===== src/rtl/fifo_rd_stream.sv =====
// Read-side master for the synchronous FIFO: drains rden/dout/valid into a small
// local buffer and presents it as a valid/ready stream framed into PKT_LEN-word packets.
module fifo_rd_stream #(
  parameter int FIFO_DWTH = 8,
  parameter int RD_LAT    = 1,
  parameter int BUF_AW    = 2,
  parameter int PKT_LEN   = 16
) (
  input  logic                 clk,
  input  logic                 rst_n,
  input  logic                 enable,
  input  logic                 fifo_empty,
  output logic                 fifo_rden,
  input  logic [FIFO_DWTH-1:0] fifo_dout,
  input  logic                 fifo_valid,
  output logic [FIFO_DWTH-1:0] m_data,
  output logic                 m_valid,
  input  logic                 m_ready,
  output logic                 m_last,
  output logic                 idle,
  output logic                 err
);

  // state | meaning
  // IDLE  | not fetching; nothing in flight
  // RUN   | issuing reads whenever a buffer slot is guaranteed
  // DRAIN | enable dropped; no new reads, finishing in-flight and buffered words
  typedef enum logic [1:0] {IDLE, RUN, DRAIN} state_t;

  localparam int              DEPTH    = 2 ** BUF_AW;
  localparam int              CW       = BUF_AW + 2;
  localparam logic [CW-1:0]   DEPTH_C  = CW'(DEPTH);
  localparam logic [BUF_AW:0] DEPTH_O  = (BUF_AW + 1)'(DEPTH);
  localparam logic [15:0]     LAST_CNT = 16'(PKT_LEN - 1);

  state_t               state;
  logic [RD_LAT-1:0]    inflight;
  logic [CW-1:0]        inflight_cnt;
  logic [BUF_AW:0]      occ;
  logic [BUF_AW-1:0]    wptr;
  logic [BUF_AW-1:0]    rptr;
  logic [FIFO_DWTH-1:0] mem [DEPTH];
  logic [15:0]          pkt_cnt;
  logic                 space_ok;
  logic                 buf_full;
  logic                 push;
  logic                 pop;

  always_comb begin
    inflight_cnt = '0;
    for (int i = 0; i < RD_LAT; i++)
      inflight_cnt = inflight_cnt + CW'(inflight[i]);
  end

  // Reserve a slot for every read already issued so back-pressure can never drop a word
  assign space_ok  = ({1'b0, occ} + inflight_cnt) < DEPTH_C;
  assign fifo_rden = (state == RUN) & enable & ~fifo_empty & space_ok;
  assign buf_full  = (occ == DEPTH_O);
  assign push      = fifo_valid & ~buf_full;
  assign m_valid   = (occ != '0);
  assign pop       = m_valid & m_ready;
  assign m_data    = mem[rptr];
  assign m_last    = m_valid & (pkt_cnt == LAST_CNT);

  always_ff @(posedge clk or negedge rst_n) begin
    if (!rst_n) begin
      state <= IDLE;
      idle  <= 1'b1;
    end else begin
      case (state)
        IDLE: if (enable) begin
          state <= RUN;
          idle  <= 1'b0;
        end
        RUN: if (!enable) state <= DRAIN;
        DRAIN: begin
          if (enable) begin
            state <= RUN;
          end else if (inflight_cnt == '0 && occ == '0) begin
            state <= IDLE;
            idle  <= 1'b1;
          end
        end
        default: begin
          state <= IDLE;
          idle  <= 1'b1;
        end
      endcase
    end
  end

  always_ff @(posedge clk or negedge rst_n) begin
    if (!rst_n) begin
      inflight <= '0;
      occ      <= '0;
      wptr     <= '0;
      rptr     <= '0;
      pkt_cnt  <= '0;
      err      <= 1'b0;
    end else begin
      inflight[0] <= fifo_rden;
      for (int i = 1; i < RD_LAT; i++)
        inflight[i] <= inflight[i-1];
      if (push) wptr <= wptr + 1'b1;
      if (pop)  rptr <= rptr + 1'b1;
      case ({push, pop})
        2'b10:   occ <= occ + 1'b1;
        2'b01:   occ <= occ - 1'b1;
        default: occ <= occ;
      endcase
      if (pop) pkt_cnt <= m_last ? 16'd0 : pkt_cnt + 16'd1;
      if (fifo_valid && (inflight_cnt == '0 || buf_full)) err <= 1'b1;
    end
  end

  // Buffer storage carries no reset; m_data is don't-care while empty
  always_ff @(posedge clk) begin
    if (push) mem[wptr] <= fifo_dout;
  end

endmodule


===== config.mk =====
export PLATFORM = asap7
export DESIGN_NAME = fifo_rd_stream
export DESIGN_NICKNAME = d
export VERILOG_FILES = /design/src/rtl/fifo_rd_stream.sv
export SDC_FILE = /design/constraint.sdc
export NUM_CORES = 1
export LEC_CHECK = 0
export BUFFER_PORTS_ARGS = -buffer_cell BUFx2_ASAP7_75t_R
export CAP_MARGIN = 20
export CORE_MARGIN = 1.2
export CORE_UTILIZATION = 45
export CORNER = BC
export DETAILED_ROUTE_END_ITERATION = 12
export HOLD_SLACK_MARGIN = 15.0
export PLACE_DENSITY_LB_ADDON = 0.08
export SETUP_SLACK_MARGIN = 10.0
export SLEW_MARGIN = 10
export SYNTH_ARGS = -nofsm -noshare
export SYNTH_HDL_FRONTEND = slang
export SYNTH_SLANG_ARGS = --single-unit

===== constraint.sdc =====
# times in ps, capacitances in fF
create_clock -name clk -period 207 [get_ports clk]
set_input_delay 20.7 -clock clk [delete_from_list [all_inputs] [get_ports clk]]
set_output_delay 20.7 -clock clk [all_outputs]
set_load 5 [all_outputs]

==> results of run 1 <==
==> final timing paths <==
check,from,endpoint,slack (ps),cells past startpoint
min,rst_n,wptr[1]$_DFFE_PN0P_,20,5
min in group clk,fifo_valid,err$_DFFE_PN0P_,20,4
max,rptr[0]$_DFFE_PN0P_,m_data[3],-4,5
min reg2reg,mem[1][1]$_DFFE_PP_,mem[1][1]$_DFFE_PP_,45,2
max in group asynchronous,rst_n,idle$_DFFE_PN1P_,144,5
max reg2reg,pkt_cnt[2]$_DFFE_PN0P_,pkt_cnt[15]$_DFFE_PN0P_,13,4
==> tightest hold or removal path, delay by kind of cell <==
kind,cells,cell delay [ps]
buffers and inverters,5,67
==> state kept, by name, indices dropped and copies added, names as in the netlist <==
register and flops:
rptr 2, mem 32, inflight 1, pkt_cnt 16, idle 1, err 1
occ 3, state 2, wptr 2
==> timing repair <==
action,4_1_cts,5_1_grt
setup buffers,6,6
hold buffers,44,2
gates cloned,0,0
pin swaps,2,1
resized for setup,13,2
hold endpoints to repair,68,2
setup endpoints to repair,11,10
==> power by group through the flow <==
stage | registers (mW) | clock network (mW) | logic, mW
2_1_floorplan | 0.914 | 0 | 0.935
3_3_place_gp | 0.919 | 0 | 1.10
3_5_place_dp | 0.921 | 0 | 1.11
4_1_cts | 0.890 | 0.358 | 1.23
5_1_grt | 0.901 | 0.372 | 1.32
6_report | 0.890 | 0.355 | 1.26
==> layer usage <==
layer | vias up | track usage
M6 | 0 | 0
M1 | 1208 | -
M4 | 20 | 0.0168
M5 | 0 | 0.0256
M7 | - | 0
M2 | 1580 | 0.146
M3 | 102 | 0.129
==> cell usage after synthesis <==
library cell and instances:
DFFASRHQNx1 28, AO21x1 43, OAI21x1 3, BUFx2 12
TIEHIx1 1, AND2x2 3, OR3x1 12, NOR2x1 21
AND3x1 19, BUFx6f 2, BUFx3 1, AND4x1 4
DFFHQNx1 32, OR2x2 1, NAND2x1 25, INVx2 1
XOR2x2 14, OR5x1 2, OA21x2 10, OA211x2 15
XNOR2x2 6, INVx1 36, OR4x1 6, AOI21x1 3
==> per-stage QoR <==
step	power [mW]	setup WS, ps	cell area [µm²]
after floorplan	1.85	10.3	42.8
after detailed placement	2.03	8.33	46.7
after global placement	2.02	10.3	46.7
final	2.51	-3.97	53.2
after CTS	2.48	-4.17	52.5
after global routing	2.59	-11.7	53.2
==> logic make-up after synthesis <==
group | Yosys count | share of synthesized area
compound gates | 74 | 0.174
flops | 60 | 0.479
other cells | 1 | 0.00105
simple gates | 93 | 0.200
xor+xnor | 20 | 0.0770
buf+inv | 52 | 0.0693
==> cell type report <==
class / count / area [µm²]
Tie cell: 28 / 1.22
Timing Repair Buffer: 97 / 7.76
Clock buffer: 14 / 1.63
Tap cell: 70 / 2.04
Fill cell: 523 / 37.1
Multi-Input combinational cell: 187 / 18.8
Inverter: 37 / 1.65
Sequential cell: 60 / 19.9
Clock inverter: 2 / 0.146
==> out/results.txt, run 1 <==
starting density of the core - 0.461
largest area contributor in the netlist - DFFASRHQNx1
CP max stage delay - 49 ps
worst ir drop on vdd - 12.6 mV
Clock Path Buffers - 2
max_cap viols - 0
CP arrival - 190 ps
commonest non-fill, non-tap cell in the layout - BUFx2
Tightest Hold Check Type - in2async
M3 Wirelength - 377 µm
failing checks - setup timing
top layer in use - M5
CTS tree - done
Int Power - 1.61 mW
crit share post-route - 1.02
io pins - 27
n_diodes - 0
FMAX - 4740 MHz
largest cells by area after synthesis - DFFASRHQNx1 25%, DFFHQNx1 22%, AO21x1 9.0%, XOR2x2 5.4%, NAND2x1 5.3%
leakage power - 29.5 nW
die area - 145 µm²
largest net degree at the start of global routing - 25
setup_tns - -18.3 ps
first-pass GRT wire length - 1.22 mm
Min Hold Slack - 19.9 ps
Switching Share - 0.356
worst-path fanout max - 24
Die H - 12.0 µm
sequential share of power - 0.355
antenna viol nets, final - 0
global route overflow - 0
CP required - 186 ps
Buf/Inv on CP - 2
std cell rows - 35
Synth Instances - 300
Fin. Hold Viols - 0
placed insts - 421
Nets - 434
H-tree Lvls - 3
via count - 2910
Mapped Area - 41.7 µm²
Final Skew - 4.11 ps
GRT Resource Usage Total - 0.0650
CTS root buf - BUFx2
average cell area after synthesis - 0.139 µm²
synth unique cells - 24
unrepaired setup endpoints after global routing - true
sequential fraction of the synthesis area - 0.479
Area growth syn-to-layout - 27.7%
share of layout cells above drive strength 1 - 0.388
Iteration-0 DRC Markers - 72
Placer Congestion - 0.516
CTS Buf Count - 9
crit path cell chain - BUFx6f > NAND2x1 > OA211x2 > AO21x1 > BUFx3
DR DRC count - 0
Core Region - 90.3 µm²
vias in the first global route - 2732
# port buffers - 26
commonest non-fill, non-tap cells in the layout - 74 x BUFx2, 43 x AO21x1, 35 x INVx1
final setup vio count - 7
Avg WL per Cell - 1.53 µm
clk sinks - 60
Synth top area share - 0.255
Comb pwr share - 0.504
status - finished, violations left
clock power share - 0.141
Crit. End Element - output pin
slowest library cell on the worst path - DFFASRHQNx1
CTS clk-pin slew, worst paths - 23 ps
DRT Wirelength - 759 µm
#FFs+latches synth - 60
Final Non-Filler Cells - 495
routed length on M4 - 36 µm
Vias/cell - 5.88
synth warn - 1
Core Util, Final - 0.589
DRT Pass-1 Iters - 4
final setup margin - -3.97 ps
CP Class - reg2out
actual slew at the worst max-slew pin - 61.9 ps
CP top delay family - flip-flops
max_slew headroom - 0.807
chip width - 12.0 µm
clock latency on the worst-skew pair - 46 ps
fin. max-slew vios - 0
P_sw - 892 µW
Power Density - 47100 nW/µm²
WL M2 - 325 µm
fin crit period - 211 ps
CP Launch Type - register
DPL Wire Length - 499 µm
No activity file was read; power rests on OpenSTA's default activity.
==> run 2, diff against run 1 <==
--- a/config.mk
+++ b/config.mk
@@ -10,6 +10,7 @@
 export CORE_MARGIN = 1.2
 export CORE_UTILIZATION = 45
 export CORNER = BC
+export CTS_BUF_LIST = BUFx16f_ASAP7_75t_R
 export DETAILED_ROUTE_END_ITERATION = 12
 export HOLD_SLACK_MARGIN = 15.0
 export PLACE_DENSITY_LB_ADDON = 0.08
==> run 2 against run 1 <==
Effect of this change: the flow now finishes without violations; sequential share of layout area up 0.30 points; clock-buffer cell count fell by 4; clock power grew 86%; fmax increased by 5.7%; wire length shrank 1.6%; global-route usage decreased by 0.18 points; via count fell by 3.0%; critical path type unchanged; critical endpoint is now m_data[6]; highest routed layer unchanged.
==> out/results.txt, run 2 (synthesized netlist as in run 1, its figures left out) <==
fin crit period - 200 ps (was 211 ps)
clk sinks - 60 (unchanged)
CTS Buf Count - 9 (unchanged)
Vias/cell - 6.03 (was 5.88)
leakage power - 29.9 nW (was 29.5 nW)
RR Startpoint - pkt_cnt[2]$_DFFE_PN0P_ (unchanged)
share of layout cells above drive strength 1 - 0.344 (was 0.388)
CP arrival - 179 ps (was 190 ps)
critical path depth in cells - 5 (unchanged)
GRT Resource Usage Total - 0.0632 (was 0.0650)
Area growth syn-to-layout - 26.7% (was 27.7%)
instance area at placement - 46.7 µm² (unchanged)
via count - 2824 (was 2910)
slowest library cell on the worst path - DFFASRHQNx1 (unchanged)
Tightest Hold Check Type - in2reg (was in2async)
Final Power - 2.73 mW (was 2.51 mW)
crit path cell chain - BUFx6f > NAND2x1 > OA211x2 > AO21x1 > BUFx2 (was BUFx6f > NAND2x1 > OA211x2 > AO21x1 > BUFx3)
Final Non-Filler Cells - 468 (was 495)
Min Hold Slack - 16.0 ps (was 19.9 ps)
std cell rows - 35 (unchanged)
Placer Congestion - 0.516 (unchanged)
routed length on M4 - 36 µm (unchanged)
Clock Path Buffers - 2 (unchanged)
Hold Path Depth - 3
CP Class - reg2out (unchanged)
DRT Wirelength - 747 µm (was 759 µm)
CTS root buf - BUFx16f (was BUFx2)
crit share post-route - 0.965 (was 1.02)
placed insts - 421 (unchanged)
DPL Wire Length - 499 µm (unchanged)
fin. max-slew vios - 0 (unchanged)
clock latency on the worst-skew pair - 36 ps (was 46 ps)
actual slew at the worst max-slew pin - 61.6 ps (was 61.9 ps)
Largest regs - mem x32, pkt_cnt x16, occ x3 (unchanged)
Nets - 407 (was 434)
starting density of the core - 0.461 (unchanged)
max_cap viols - 0 (unchanged)
WL M2 - 325 µm (unchanged)
vias in the first global route - 2587 (was 2732)
FMAX - 5010 MHz (was 4740 MHz)
CP max stage delay - 50 ps (was 49 ps)
Buf/Inv on CP - 2 (unchanged)
Worst Setup SP - rptr[0]$_DFFE_PN0P_ (unchanged)
Die H - 12.0 µm (unchanged)
CTS tree - done (unchanged)
max_slew headroom - 0.807 (about the same)
Crit. End Element - output pin (unchanged)
status - completed (was finished, violations left)
antenna viol nets, final - 0 (unchanged)
first-pass GRT wire length - 1.19 mm (was 1.22 mm)
# port buffers - 26 (unchanged)
CTS clk-pin slew, worst paths - 8 ps (was 23 ps)
Final Skew - 2.72 ps (was 4.11 ps)
DR DRC count - 0 (unchanged)
Avg WL per Cell - 1.60 µm (was 1.53 µm)
Worst R2R Setup Slack - 14 ps (was 13 ps)
Reg with most FFs - mem (unchanged)
commonest non-fill, non-tap cell in the layout - BUFx2 (unchanged)
Largest register FFs - 32 (unchanged)
Reg2Reg Depth - 4 (unchanged)
commonest non-fill, non-tap cells in the layout - 50 x BUFx2, 43 x AO21x1, 36 x INVx1 (was 74 x BUFx2, 43 x AO21x1, 35 x INVx1)
chip width - 12.0 µm (unchanged)
CP Launch Type - register (unchanged)
worst hold start - fifo_dout[2]
Power Density - 51700 nW/µm² (was 47100 nW/µm²)
worst ir drop on vdd - 15.5 mV (was 12.6 mV)
CP top delay family - flip-flops (unchanged)
Fin. Hold Viols - 0 (unchanged)
final setup vio count - 0 (was 7)
CP required - 186 ps (about the same)
Final Cell Area - 52.8 µm² (was 53.2 µm²)
Core Region - 90.3 µm² (unchanged)
io pins - 27 (unchanged)
worst-path fanout max - 12 (was 24)
M3 Wirelength - 365 µm (was 377 µm)
DRT Pass-1 Iters - 3 (was 4)
H-tree Lvls - 3 (unchanged)
die area - 145 µm² (unchanged)
largest net degree at the start of global routing - 25 (unchanged)
unrepaired setup endpoints after global routing - true (unchanged)
Iteration-0 DRC Markers - 62 (was 72)
n_diodes - 0 (unchanged)
global route overflow - 0 (unchanged)
[run 2: changes by cell type in the layout (fill, tap and decap cells not counted), moves of 2 or more]
| cell | before | now |
|---|---|---|
| INVx2 | 2 | 5 |
| BUFx4f | 3 | 1 |
| BUFx3 | 29 | 17 |
| BUFx16f | 0 | 10 |
| BUFx2 | 74 | 50 |
[run 2: worst min-delay path, cell delays in order]
cell and delay (ps):
BUFx2 11, BUFx2 15, AO21x1 15
[run 2: worst paths after layout]
kind / endpoint
worst max register to register: pkt_cnt[15]$_DFFE_PN0P_
min in group asynchronous: pkt_cnt[1]$_DFFE_PN0P_
max in group asynchronous: idle$_DFFE_PN1P_
worst max-delay path: m_data[6]
worst min-delay path: mem[3][2]$_DFFE_PP_
worst min register to register: mem[1][5]$_DFFE_PP_
[run 2: final cells by class]
type / count / area, µm²
tap: 70 / 2.04
tie: 28 / 1.22
timing repair buffer: 70 / 5.54
multi-input combinational: 187 / 18.8
clock buffer: 10 / 3.21
clock inverter: 6 / 0.365
sequential: 60 / 19.9
inverter: 37 / 1.65
fill: 517 / 37.6
[run 2: per-stage QoR]
step	util	setup slack, ps	setup TNS [ps]
global placement	0.517	10.3	0
floorplan	-	10.3	0
detailed placement	0.517	8.33	0
CTS	0.580	7.75	0
global route	0.584	-0.150	-0.150
finish	0.584	7.35	0
[run 2: timing repair]
action / 4_1_cts / 5_1_grt
hold buffers: 22 / 3
gates resized for setup: 6 / 2
hold endpoints to repair: 54 / 5
setup buffers: 5 / 0
setup endpoints to repair: 10 / 11
pin swaps: 2 / 1
cloned: 0 / 1
[run 2: power breakdown]
part / total (mW) / switching [mW] / internal (mW)
Clock: 0.660 / 0.213 / 0.447
Sequential: 0.899 / 0.141 / 0.759
Combinational: 1.17 / 0.566 / 0.601
Total: 2.73 / 0.920 / 1.81
[run 2: routing by layer]
| metal | global-route usage | up-vias | share of wire |
|---|---|---|---|
| M1 | - | 1154 | - |
| M2 | 0.143 | 1565 | 0.44 |
| M3 | 0.126 | 84 | 0.49 |
| M4 | 0.0165 | 21 | 0.048 |
| M5 | 0.0226 | 0 | 0.027 |
| M6 | 0 | 0 | 0 |
| M7 | 0 | - | 0 |
